==> src/rtl/fft32_mdc_ctrl.sv <==
// Sequencer for a 32-point radix-2 MDC FFT: input handshake with zero padding, a token pipe that
// tracks every fed pair through the stages, and per-stage twiddle/commutator/output indices.
module fft32_mdc_ctrl #(
  parameter int BF_LAT = 1
) (
  input  logic       clk,
  input  logic       rst,
  input  logic       in_valid,
  output logic       in_ready,
  output logic       zero_pad,
  output logic       feed,
  output logic [3:0] rom_s1_counter,
  output logic [2:0] rom_s2_counter,
  output logic [1:0] rom_s3_counter,
  output logic       rom_s4_counter,
  output logic [3:0] sw,
  output logic       out_valid,
  output logic       out_last,
  output logic       frame_err
);

  // Stage input taps and output tap of the token pipe.
  localparam int L2   = BF_LAT + 8;
  localparam int L3   = L2 + BF_LAT + 4;
  localparam int L4   = L3 + BF_LAT + 2;
  localparam int LOUT = 5 * BF_LAT + 15;

  typedef enum logic [1:0] {IDLE, RUN, PAD} state_e;

  state_e            state_q;
  logic [3:0]        fc_q;
  logic [LOUT-1:0]   tok_q;
  logic [3:0]        c_q [4];
  logic [3:0]        k_q [4];
  logic [3:0]        oidx_q;

  logic              run_gap;
  logic [3:0]        v;
  logic [3:0]        cv;

  // The handshake outputs react to in_valid in the same cycle so a gap is padded without delay.
  always_comb begin
    // NOTE: every always_comb output gets a value on every path, so no latch can be inferred.
    run_gap  = (state_q == RUN) && !in_valid;
    in_ready = !rst && ((state_q == IDLE) || ((state_q == RUN) && in_valid));
    zero_pad = !rst && ((state_q == PAD) || run_gap);
    frame_err = !rst && run_gap;
    feed     = (in_valid && in_ready) || zero_pad;

    v  = {tok_q[L4-1], tok_q[L3-1], tok_q[L2-1], feed};
    cv = {tok_q[L4+BF_LAT-1], tok_q[L3+BF_LAT-1], tok_q[L2+BF_LAT-1], tok_q[BF_LAT-1]};
  end

  always_ff @(posedge clk) begin
    // NOTE: sequential state uses non-blocking assignments so every register sees pre-edge values.
    if (rst) begin
      state_q <= IDLE;
      fc_q    <= '0;
      tok_q   <= '0;
      oidx_q  <= '0;
      for (int s = 0; s < 4; s++) begin
        c_q[s] <= '0;
        k_q[s] <= '0;
      end
    end else begin
      tok_q <= {tok_q[LOUT-2:0], feed};
      if (tok_q[LOUT-1]) oidx_q <= oidx_q + 4'd1;
      for (int s = 0; s < 4; s++) begin
        if (v[s])  c_q[s] <= c_q[s] + 4'd1;
        if (cv[s]) k_q[s] <= k_q[s] + 4'd1;
      end
      if (feed) fc_q <= fc_q + 4'd1;

      unique case (state_q)
        IDLE: if (feed) state_q <= RUN;
        RUN: begin
          // A gap on the last pair still completes the frame with that single pad.
          if (fc_q == 4'd15)  state_q <= IDLE;
          else if (!in_valid) state_q <= PAD;
        end
        PAD: if (fc_q == 4'd15) state_q <= IDLE;
        default: state_q <= IDLE;
      endcase
    end
  end

  // Everything is forced low while reset is held, including the registered indices.
  assign rom_s1_counter = rst ? '0 : c_q[0];
  assign rom_s2_counter = rst ? '0 : c_q[1][2:0];
  assign rom_s3_counter = rst ? '0 : c_q[2][1:0];
  assign rom_s4_counter = rst ? 1'b0 : c_q[3][0];
  assign sw             = rst ? '0 : {k_q[3][0], k_q[2][1], k_q[1][2], k_q[0][3]};
  assign out_valid      = !rst && tok_q[LOUT-1];
  assign out_last       = out_valid && (oidx_q == 4'd15);

endmodule

==> config.mk <==
export PLATFORM = asap7
export DESIGN_NAME = fft32_mdc_ctrl
export DESIGN_NICKNAME = d
export VERILOG_FILES = /design/src/rtl/fft32_mdc_ctrl.sv
export SDC_FILE = /design/constraint.sdc
export NUM_CORES = 1
export LEC_CHECK = 0
export ABC_AREA = 1
export BUFFER_PORTS_ARGS = -buffer_cell BUFx4_ASAP7_75t_R
export CORE_UTILIZATION = 25
export CORNER = TC
export CTS_CLUSTER_DIAMETER = 25
export DETAILED_ROUTE_END_ITERATION = 8
export SLEW_MARGIN = 20
export SYNTH_ARGS = -nofsm -noshare
export SYNTH_HDL_FRONTEND = slang
export SYNTH_SLANG_ARGS = --single-unit
==> constraint.sdc <==
# times in ps, capacitances in fF
create_clock -name clk -period 220 [get_ports clk]
set_input_delay 44 -clock clk [delete_from_list [all_inputs] [get_ports clk]]
set_output_delay 44 -clock clk [all_outputs]
set_load 10 [all_outputs]
Word level (Yosys, flattened, before mapping) --
Memories as Yosys holds them, arrays and structs flattened. Cells that the tools add are included.
Storage, ports and cells: input port bits 3, memory bits (writable) 32, memories 2, logic and storage cells 90, flip-flop bits (word level) 30
Memory list:
- c_q | words 4, bits a word 4, read ports 4, clocked after Yosys merged registers in 0, write ports 4, RTL line 33 | logic [3:0] c_q [4];
- k_q | words 4, bits a word 4, read ports 4, clocked after Yosys merged registers in 0, write ports 4, RTL line 34 | logic [3:0] k_q [4];
Operators by class: eq/ne operators 7, add/subtract/negate cells 10, reduce and logical (&&, ||, !) cells 15, muxes and demuxes 44, bitwise gates (word level) 8
Operators by type and width (count):
- adder 4 x 1 -> 4 bit (second input constant) | 10
- two-way mux 4 bit | 10
- two-way mux 1 bit | 27
- two-way mux 2 bit | 5
- == test 4 bit (second input constant) | 2
- logical AND 1 bit | 8
- OR 1 bit | 8
- case mux 2 bit (3 select lines) | 1
- logical OR 1 bit | 3
- two-way mux 3 bit | 1
- inequality test 3 x 2 -> 1 bit (second input constant) | 1
- AND reduction 3 bit | 1
- == test 2 x 1 -> 1 bit (second input constant) | 1
- == test 2 bit (second input constant) | 1
- zero test 1 bit | 2
- zero test 2 bit | 1
- inequality test 2 x 1 -> 1 bit (second input constant) | 1
- inequality test 2 bit (second input constant) | 1

Logic depth before layout (Yosys ltp) --
Gate-level depths: netlist (run 1).
word-level depth 10, depth in mapped cells 7

Least setup slack after synthesis (run 1) --
No wires, ideal clock.
path kind reg2out, from register state_q[1], to output zero_pad, arrival 222.0 ps, buffers on the path 0, stages on the path, launching flop included 6, setup slack -46.0 ps, cells stage by stage DFFHQNx1 > INVx5 > NOR2x2 > NAND2x2 > AND2x2 > INVx1
Between the ends: word-level cells in the longest chain between the ends 4, elaborated cells between the ends (all ways) 5, those cells by class 2 x eq/ne; 3 x reduce/logical
RTL lines:
- from (decl) | RTL line 30 | state_e state_q;
- from (signal assigned) | RTL line 57 | state_q <= IDLE;
- from (signal assigned) | RTL line 75 | IDLE: if (feed) state_q <= RUN;
- from (signal assigned) | RTL line 78 | if (fc_q == 4'd15) state_q <= IDLE;
- == test 2 x 1 -> 1 bit | RTL line 44 | run_gap = (state_q == RUN) && !in_valid;
- logical AND 1 bit | RTL line 44
- logical OR 1 bit (*) | RTL line 46 | zero_pad = !rst && ((state_q == PAD) || run_gap);
- logical AND 1 bit (*) | RTL line 46
- to (decl) | RTL line 10 | output logic zero_pad,
Every way passes the cells marked *; elsewhere a longest branch is shown, timed or not.

Worst setup path in the final report (run 1) --
from register state_q[1], to output feed
Between the ends: word-level cells in the longest chain between the ends 6, elaborated cells between the ends (all ways) 11, those cells by class 2 x eq/ne; 9 x reduce/logical
RTL lines:
- == test 2 x 1 -> 1 bit | RTL line 44, 45
- logical AND 1 bit | RTL line 45 | in_ready = !rst && ((state_q == IDLE) || ((state_q == RUN) && in_valid));
- logical OR 1 bit | RTL line 45
- logical AND 1 bit | RTL line 45
- logical AND 1 bit | RTL line 48 | feed = (in_valid && in_ready) || zero_pad;
- logical OR 1 bit (*) | RTL line 48
- to (decl) | RTL line 11 | output logic feed,
Marked as above.

==> results of run 1 <==
[cell usage in the layout (no fill, tap or decap), types with 2 or more instances in the layout]
| cell | n |
|---|---|
| XNOR2x2 | 2 |
| AO21x1 | 5 |
| BUFx3 | 43 |
| NOR2x1 | 33 |
| BUFx12f | 2 |
| INVx5 | 2 |
| INVx1 | 18 |
| AO22x1 | 2 |
| CKINVDCx5p33 | 2 |
| OR3x1 | 5 |
| AOI21x1 | 14 |
| XOR2x2 | 3 |
| NOR2x2 | 16 |
| NAND2x1 | 14 |
| NAND3x2 | 2 |
| NAND3x1 | 4 |
| DFFHQNx1 | 49 |
| AND2x2 | 3 |
| BUFx4 | 8 |
| BUFx6f | 20 |
| OAI21x1 | 8 |
| OA21x2 | 6 |
| AND3x1 | 13 |
| NAND2x2 | 3 |
| INVx2 | 2 |
[synth_stat cells, types with 5 or more instances]
cell	n	share of area (%)
OAI21x1	8	3.0
BUFx2	5	1.2
AOI21x1	14	5.2
OA21x2	6	1.9
AND3x1	14	3.9
AO21x1	5	1.4
NAND2x1	15	4.2
NOR2x2	5	2.3
OR3x1	5	1.4
INVx1	20	2.8
DFFHQNx1	50	46
NOR2x1	44	12
[per-stage QoR]
step           cells  util, %  setup slack (ps)  setup TNS, ps
6_report         372     34.4             -72.5           -424
5_1_grt          372     34.4             -79.7           -554
4_1_cts          367     33.6             -71.9           -361
3_5_place_dp     341     30.7             -12.5           -114
3_3_place_gp     341     30.7             -10.4          -93.6
2_1_floorplan    221        -             -14.9          -96.7
[repair_timing]
action / CTS / global route
setup buffers: 17 / 7
cloned: 1 / 0
pin swaps: 4 / 6
resized for setup: 30 / 18
setup endpoints to repair: 26 / 28
[report_power, final]
part           internal [W]  switching (W)  total (W)  leakage (nW)
Sequential         0.000307      0.0000203   0.000327          11.1
Clock             0.0000515       0.000102   0.000153          1.01
Combinational      0.000142       0.000169   0.000311          31.3
Total              0.000501       0.000291   0.000792          43.3
[metal layers]
metal	GRT usage, %	part of all wire, %
M5	1.36	3.2
M7	0	0
M3	6.78	47
M4	1.60	4.9
M6	0	0
M2	7.87	45
[worst max-delay path, delay by kind of cell (launching register included)]
family,cells,cell delay (ps)
buffers and inverters,2,54
flip-flops,1,79
AND/OR/NAND/NOR,3,52
[logic make-up after synthesis]
group | after synthesis
flip-flops | 50
buffers and inverters | 31
AND/OR/NAND/NOR | 97
AO/OA/AOI/OAI | 38
XOR/XNOR | 5
[worst min path at each step]
stage               cells after the start      start    endpoint
floorplan                               1  tok_q[18]   tok_q[19]
global placement                        1  tok_q[18]   tok_q[19]
detailed placement                      1  tok_q[18]   tok_q[19]
CTS                                     4        rst  state_q[0]
global route                            4        rst  state_q[0]
finish                                  4        rst  state_q[0]
[sequential cells by signal, summed over array words and instances (netlist names)]
name	count
tok_q	20
c_q	10
oidx_q	4
state_q	2
fc_q	4
k_q	10
[final cells by class]
cell class	instances	share of cell area, %
multi-input combinational	140	36.4
sequential	50	34.3
timing repair buffer	69	17.9
tap	82	5.62
inverter	23	2.84
clock inverter	3	1.75
clock buffer	5	1.20
==> flow_summary_export.csv, run 1 <==
group,metric,value,unit
status,outcome,"finished with violations",
status,violations,"negative setup slack",
timing,setup_viol,12,
synth,synthArstFlopShare,0,%
global_route,grt_pass1_wl,815,um
synth,synth_cell_types,29,
run,cap_violations,0,
routing,ant_nets,0,
floorplan,die_area,175,um^2
cts,cts_max_level,2,
power_and_ir_drop,leakagePower,43.3,nW
cts,root_buffer,"BUFx4",
floorplan,start_util,25.4,%
worst_setup_path,rrSetupSlack,-15,ps
global_route,grt_pass1_vias,1839,
routing,wl_per_cell,1.27,um
global_route,grt.overflow.total,0,
cts,insertion_delay,62,ps
routing,m2_length,212,um
worst_setup_path,end_kind,"output port",
synth,ys_seq_area_share,46.4,%
finish,regArea,14.6,um^2
synth,synth_compound_area_share,13.7,%
floorplan,num_io_pins,23,
placed_design,place_area,38.0,um^2
worst_setup_path,critical_path.cell_chain,"BUFx6f > NOR2x2 > NAND2x2 > NAND3x2 > BUFx6f",
worst_setup_path,cp.required,176,ps
worst_setup_path,cp-startpoint,"state_q[1]",
worst_setup_path,worst-r2r-cell-count,7,
routing,via_count,1893,
power_and_ir_drop,ir_drop,5.41,mV
synth,syn_area,31.4,um^2
synth,synth_nets,224,
timing,finClkSkew,5.02,ps
finish,fin_nets,292,
finish,fill_cells,560,
finish,drive_above_1_share,42.4,%
worst_setup_path,cpMaxStageDelayCell,"DFFHQNx2",
timing,clock.fmax,3420,MHz
global_route,grt_max_degree,34,
power_and_ir_drop,power.total,0.000792,W
worst_setup_path,path_common_cell,"BUFx6f",
hold_path,hp-class,"in -> reg",
cts,cts_buffers,5,
timing,timing.final.max_slew_violations,0,
worst_setup_path,arrival,249,ps
routing,wl_m4,23,um
worst_setup_path,path_max_fanout,4,
floorplan,rows,41,
synth,synth-simple-area-share,30.6,%
synth,syn_avg_cell_area,0.142,um^2
placed_design,place_congestion,0.501,
worst_setup_path,cpPeakStageDelay,79,ps
finish,multi_input_area,15.5,um^2
synth,ys_seq_elements,50,
placed_design,dp_hpwl,340,um
timing,hold_violations,0,
finish,fin_area,42.6,um^2
synth,yosysWarningCount,1,
cts,clock_sinks,50,
timing,slew_headroom,75.8,%
timing,timing.final.crit_period,293,ps
routing,drt_iter0_drc,45,
synth,synth_comb_area_leader,"simple AND/OR/NAND/NOR gates",
routing,wl_m3,223,um
synth,synth_xor_xnor_area_share,2.55,%
worst_setup_path,critPathCapture,"feed",
timing,fin_ws,-72.5,ps
cts,cts_hold_buffers,0,
routing,finalWirelength,474,um
worst_setup_path,r2r_end,"fc_q[3]",
finish,area_growth,35.4,%
timing,worst_slew_pin_slew,77.3,ps
floorplan,die_h,13.2,um
synth,synth-adder-area-share,0,%
synth,synth_flop_cell,"DFFHQNx1",
worst_setup_path,worstSetupPathType,"reg -> out",
global_route,track_usage,3.58,%
floorplan,core,124,um^2
cts,clkTransAtPathRegs,32,ps
routing,drt_first_pass_iters,3,
placed_design,portBuffers,22,
synth,syn_inst,221,
timing,period_share,133,%
routing,routed_via_density,5.09,
timing,grt_setup_unrepaired,"yes",
power_and_ir_drop,pwr_density_cell,18600,mW/mm^2
timing,whs,25.0,ps
cts,cts_tree,"built",
floorplan,die_width,13.2,um
cts,clockBufferDepth,2,
worst_setup_path,startpoint_type,"flop",
finish,n_antenna_cell,0,
routing,drc,0,
worst_setup_path,r2r_start,"state_q[1]",
Note: power is estimated with default switching activity, not from simulation.
==> run 2: changes to the inputs <==
--- a/config.mk
+++ b/config.mk
@@ -11,6 +11,7 @@
 export CORNER = TC
 export CTS_CLUSTER_DIAMETER = 25
 export DETAILED_ROUTE_END_ITERATION = 8
+export PLACE_DENSITY = 0.46
 export SLEW_MARGIN = 20
 export SYNTH_ARGS = -nofsm -noshare
 export SYNTH_HDL_FRONTEND = slang
==> flow_summary_export.csv, run 2 (same netlist as run 1, synthesis figures left out) <==
group,metric,value,unit
worst_setup_path,critical_path.cell_chain,"INVx5 > NOR2x2 > NAND2x2 > AND2x4 > INVx4 > BUFx12f",
finish,final_common_cell,"DFFHQNx1",
cts,clock_sinks,50,
worst_setup_path,arrival,245,ps
routing,wl_per_cell,1.30,um
global_route,grt_pass1_vias,1910,
timing,clock.fmax,3460,MHz
worst_setup_path,cp.required,176,ps
cts,cts_tree,"built",
timing,setup_viol,15,
worst_setup_path,worstSetupPathType,"reg -> out",
worst_setup_path,startpoint_type,"flop",
worst_setup_path,worst-r2r-cell-count,8,
finish,largest_register,"tok_q",
timing,timing.final.max_slew_violations,0,
worst_setup_path,r2r_end,"fc_q[0]",
routing,wl_m4,25,um
cts,root_buffer,"BUFx4",
timing,finClkSkew,4.00,ps
timing,timing.final.crit_period,289,ps
finish,largest_register_ffs,20,
global_route,grt_pass1_wl,829,um
floorplan,die_width,13.2,um
timing,slew_headroom,81.6,%
floorplan,core,124,um^2
status,violations,"negative setup slack",
timing,hold_violations,0,
timing,worst_slew_pin_slew,58.8,ps
worst_setup_path,cp.depth,6,
worst_setup_path,crit_family,"flip-flops",
global_route,grt.overflow.total,0,
cts,cts_buffers,5,
routing,finalWirelength,484,um
status,outcome,"finished with violations",
worst_setup_path,cpMaxStageDelayCell,"DFFHQNx2",
routing,via_count,1934,
worst_setup_path,critPathCapture,"zero_pad",
cts,cts_hold_buffers,0,
routing,m2_length,214,um
global_route,track_usage,3.61,%
timing,grt_setup_unrepaired,"yes",
floorplan,die_h,13.2,um
routing,drc,0,
placed_design,dp_hpwl,353,um
finish,fin_area,42.6,um^2
worst_setup_path,path_buf_inv,3,
worst_setup_path,end_kind,"output port",
timing,fin_ws,-69.2,ps
cts,cts_max_level,2,
floorplan,rows,41,
cts,clkTransAtPathRegs,28,ps
finish,area_growth,35.6,%
routing,drt_first_pass_iters,2,
floorplan,die_area,175,um^2
power_and_ir_drop,pwr_density_cell,19400,mW/mm^2
finish,n_antenna_cell,0,
power_and_ir_drop,ir_drop,4.35,mV
worst_setup_path,path_max_fanout,4,
run,cap_violations,0,
worst_setup_path,rrSetupSlack,-14,ps
worst_setup_path,cpPeakStageDelay,81,ps
finish,fin_nets,292,
placed_design,place_inst,345,
placed_design,portBuffers,22,
worst_setup_path,cp-startpoint,"state_q[1]",
finish,layout_common_cells,"DFFHQNx1, BUFx3, NOR2x1, INVx1",
cts,clockBufferDepth,2,
floorplan,start_util,25.4,%
placed_design,place_congestion,0.508,
placed_design,place_area,38.4,um^2
hold_path,hp-class,"in -> reg",
power_and_ir_drop,leakagePower,43.1,nW
finish,top_regs,"tok_q: 20 flops, c_q: 10 flops, k_q: 10 flops",
routing,wl_m3,231,um
worst_setup_path,r2r_start,"state_q[1]",
finish,fin_cells,372,
cts,insertion_delay,59,ps
routing,drt_iter0_drc,39,
routing,routed_via_density,5.20,
finish,drive_above_1_share,42.4,%
global_route,grt_max_degree,16,
routing,ant_nets,0,
power_and_ir_drop,power.total,0.000825,W
floorplan,num_io_pins,23,
timing,period_share,131,%
finish,final_util,34.4,%
[run 2: cell type report]
class                           instances  area [um^2]
Clock buffer                            7        0.919
Clock inverter                          1       0.0729
Fill cell                             590         81.1
Inverter                               23         1.20
Multi-Input combinational cell        140         15.6
Sequential cell                        50         14.6
Tap cell                               82         2.39
Timing Repair Buffer                   69         7.83
[run 2: report_power, final]
group / total (W) / switching, W / internal [W] / leakage [nW]
Clock: 0.000167 / 0.0000860 / 0.0000813 / 1.29
Combinational: 0.000329 / 0.000174 / 0.000156 / 30.7
Sequential: 0.000329 / 0.0000217 / 0.000307 / 11.1
Total: 0.000825 / 0.000281 / 0.000544 / 43.1
[run 2: how the worst min path moves through the flow]
stage,startpoint,to,slack [ps],depth (start not counted)
detailed placement,tok_q[18],tok_q[19],48,1
CTS,rst,fc_q[0],24,4
global route,rst,fc_q[0],26,4
finish,rst,fc_q[0],25,4
global placement,tok_q[18],tok_q[19],48,1
floorplan,tok_q[18],tok_q[19],45,1
[run 2: per-stage QoR]
step	hold slack [ps]	worst slack, ps	TNS [ps]
global route	25.9	-77.4	-484
floorplan	45.1	-14.9	-96.7
detailed placement	47.5	-15.3	-57.9
finish	24.6	-69.2	-378
CTS	24.2	-69.2	-329
global placement	47.7	-13.3	-65.4
[run 2: tightest hold or removal path, delay by kind of cell]
kind / cells / cell delay (ps)
AND/OR/NAND/NOR: 1 / 8
AO/OA/AOI/OAI: 1 / 8
buffers and inverters: 2 / 37
[run 2: what timing repair did]
action	4_1_cts	5_1_grt
gates cloned	1	0
endpoints found under the setup margin	24	21
resized for setup	34	12
pin swaps	7	7
setup buffers	13	6
[run 2: per-layer routing]
layer  global-route usage, %  share of wire, %  vias up
M6                         0                 0        0
M1                         -                 -      835
M5                      1.03               2.5        0
M7                         0                 0        -
M4                      1.49               5.2       17
M3                      6.85                48       55
M2                      8.33                44     1027
==> run 3: changes to the inputs <==
--- a/config.mk
+++ b/config.mk
@@ -7,11 +7,14 @@
 export LEC_CHECK = 0
 export ABC_AREA = 1
 export BUFFER_PORTS_ARGS = -buffer_cell BUFx4_ASAP7_75t_R
+export CELL_PAD_IN_SITES_DETAIL_PLACEMENT = 0
+export CELL_PAD_IN_SITES_GLOBAL_PLACEMENT = 1
+export CORE_MARGIN = 2
 export CORE_UTILIZATION = 25
 export CORNER = TC
 export CTS_CLUSTER_DIAMETER = 25
 export DETAILED_ROUTE_END_ITERATION = 8
-export PLACE_DENSITY = 0.46
+export PLACE_DENSITY = 0.53
 export SLEW_MARGIN = 20
 export SYNTH_ARGS = -nofsm -noshare
 export SYNTH_HDL_FRONTEND = slang
==> flow_summary_export.csv, run 3 (same netlist as run 1, synthesis figures left out) <==
group,metric,value,unit
routing,drt_first_pass_iters,2,
floorplan,start_util,26.2,%
global_route,grt_pass1_wl,845,um
timing,clock.fmax,3480,MHz
placed_design,place_congestion,0.510,
routing,wl_m4,26,um
placed_design,portBuffers,22,
power_and_ir_drop,leakagePower,44.2,nW
finish,layout_common_cells,"DFFHQNx1, BUFx3, NOR2x1, BUFx6f, INVx1",
power_and_ir_drop,ir_drop,4.65,mV
routing,routed_via_density,5.08,
timing,whs,32.1,ps
finish,final_common_cell,"DFFHQNx1",
routing,wl_m3,237,um
worst_setup_path,path_max_fanout,4,
floorplan,rows,40,
timing,setup_viol,13,
finish,largest_register,"tok_q",
cts,insertion_delay,60,ps
floorplan,num_io_pins,23,
worst_setup_path,crit_family,"flip-flops",
timing,hold_violations,0,
cts,root_buffer,"BUFx4",
timing,finClkSkew,4.92,ps
routing,via_count,1910,
floorplan,core,120,um^2
power_and_ir_drop,pwr_density_cell,19100,mW/mm^2
placed_design,pre_cts_slack,-15.0,ps
worst_setup_path,path_buf_inv,4,
worst_setup_path,cp.required,176,ps
worst_setup_path,cpPeakStageDelay,84,ps
worst_setup_path,worstSetupPathType,"reg -> out",
status,outcome,"finished with violations",
timing,worst_slew_pin_slew,53.2,ps
global_route,grt_pass1_vias,1883,
timing,fin_ws,-67.8,ps
routing,m2_length,224,um
worst_setup_path,critical_path.cell_chain,"INVx5 > NOR2x2 > NAND2x2 > BUFx3 > INVx2 > BUFx6f",
worst_setup_path,cpMaxStageDelayCell,"DFFHQNx2",
status,violations,"negative setup slack",
routing,wl_per_cell,1.33,um
cts,cts_buffers,5,
timing,period_share,131,%
placed_design,place_inst,343,
finish,n_antenna_cell,0,
floorplan,die_area,231,um^2
worst_setup_path,arrival,244,ps
finish,top_regs,"tok_q: 20 flops, c_q: 10 flops, k_q: 10 flops",
worst_setup_path,startpoint_type,"flop",
worst_setup_path,end_kind,"output port",
run,cap_violations,0,
floorplan,die_h,15.2,um
cts,cts_tree,"built",
finish,largest_register_ffs,20,
cts,cts_max_level,2,
routing,finalWirelength,501,um
placed_design,dp_hpwl,373,um
finish,drive_above_1_share,42.9,%
timing,timing.final.crit_period,288,ps
floorplan,die_width,15.2,um
global_route,grt_max_degree,29,
global_route,grt.overflow.total,0,
routing,top_layer_used,"M5",
cts,clockBufferDepth,2,
routing,drt_iter0_drc,13,
routing,ant_nets,0,
routing,drc,0,
cts,clock_sinks,50,
timing,grt_setup_unrepaired,"yes",
timing,timing.final.max_slew_violations,0,
timing,slew_headroom,83.4,%
global_route,track_usage,2.80,%
finish,fin_cells,376,
finish,fin_nets,298,
hold_path,hp-class,"in -> reg",
cts,clkTransAtPathRegs,31,ps
finish,area_growth,35.9,%
power_and_ir_drop,power.total,0.000815,W
-- run 3: cell count changes in the layout (fill, tap and decap cells not counted), sizes merged --
cell,before,now
BUF,76,80
INV,24,26
-- run 3: power breakdown --
group          internal (W)  switching (W)
combinational      0.000162       0.000175
sequential         0.000307      0.0000191
clock             0.0000519       0.000100
total              0.000520       0.000295
-- run 3: area by class of cell --
class	count	area (um^2)
Sequential cell	50	14.6
Clock buffer	5	0.510
Timing Repair Buffer	75	8.30
Fill cell	589	77.4
Multi-Input combinational cell	140	15.4
Tap cell	80	2.33
Inverter	23	1.21
Clock inverter	3	0.350
-- run 3: worst min-delay path: stages --
cell and delay (ps):
BUFx4 26, BUFx12f 27, AOI21x1 11
-- run 3: final timing paths --
kind                to  slack, ps  cells after the start        from
min            fc_q[3]         32                      3         rst
max          frame_err        -68                      6  state_q[1]
max reg2reg    fc_q[0]        -10                      8  state_q[1]
min reg2reg   tok_q[6]         44                      1    tok_q[5]
-- run 3: stage by stage --
step	area (um^2)	TNS (ps)	util [%]
finish	42.7	-343	35.6
global route	42.7	-458	35.6
CTS	41.4	-330	34.5
detailed placement	38.3	-80.2	31.8
global placement	38.3	-67.9	31.8
floorplan	32.1	-96.7	-
-- run 3: what timing repair did --
action	4_1_cts	5_1_grt
hold buffers	0	0
gates cloned	0	1
pin swaps	6	10
resized for setup	33	19
setup buffers	17	9
setup endpoints to repair	25	27
-- run 3: routing by layer --
layer  GRT usage (%)  vias to the layer above
M2              5.95                     1005
M1                 -                      847
M4              1.16                       17
M6                 0                        0
M3              5.59                       41
M5             0.935                        0
M7                 0                        -
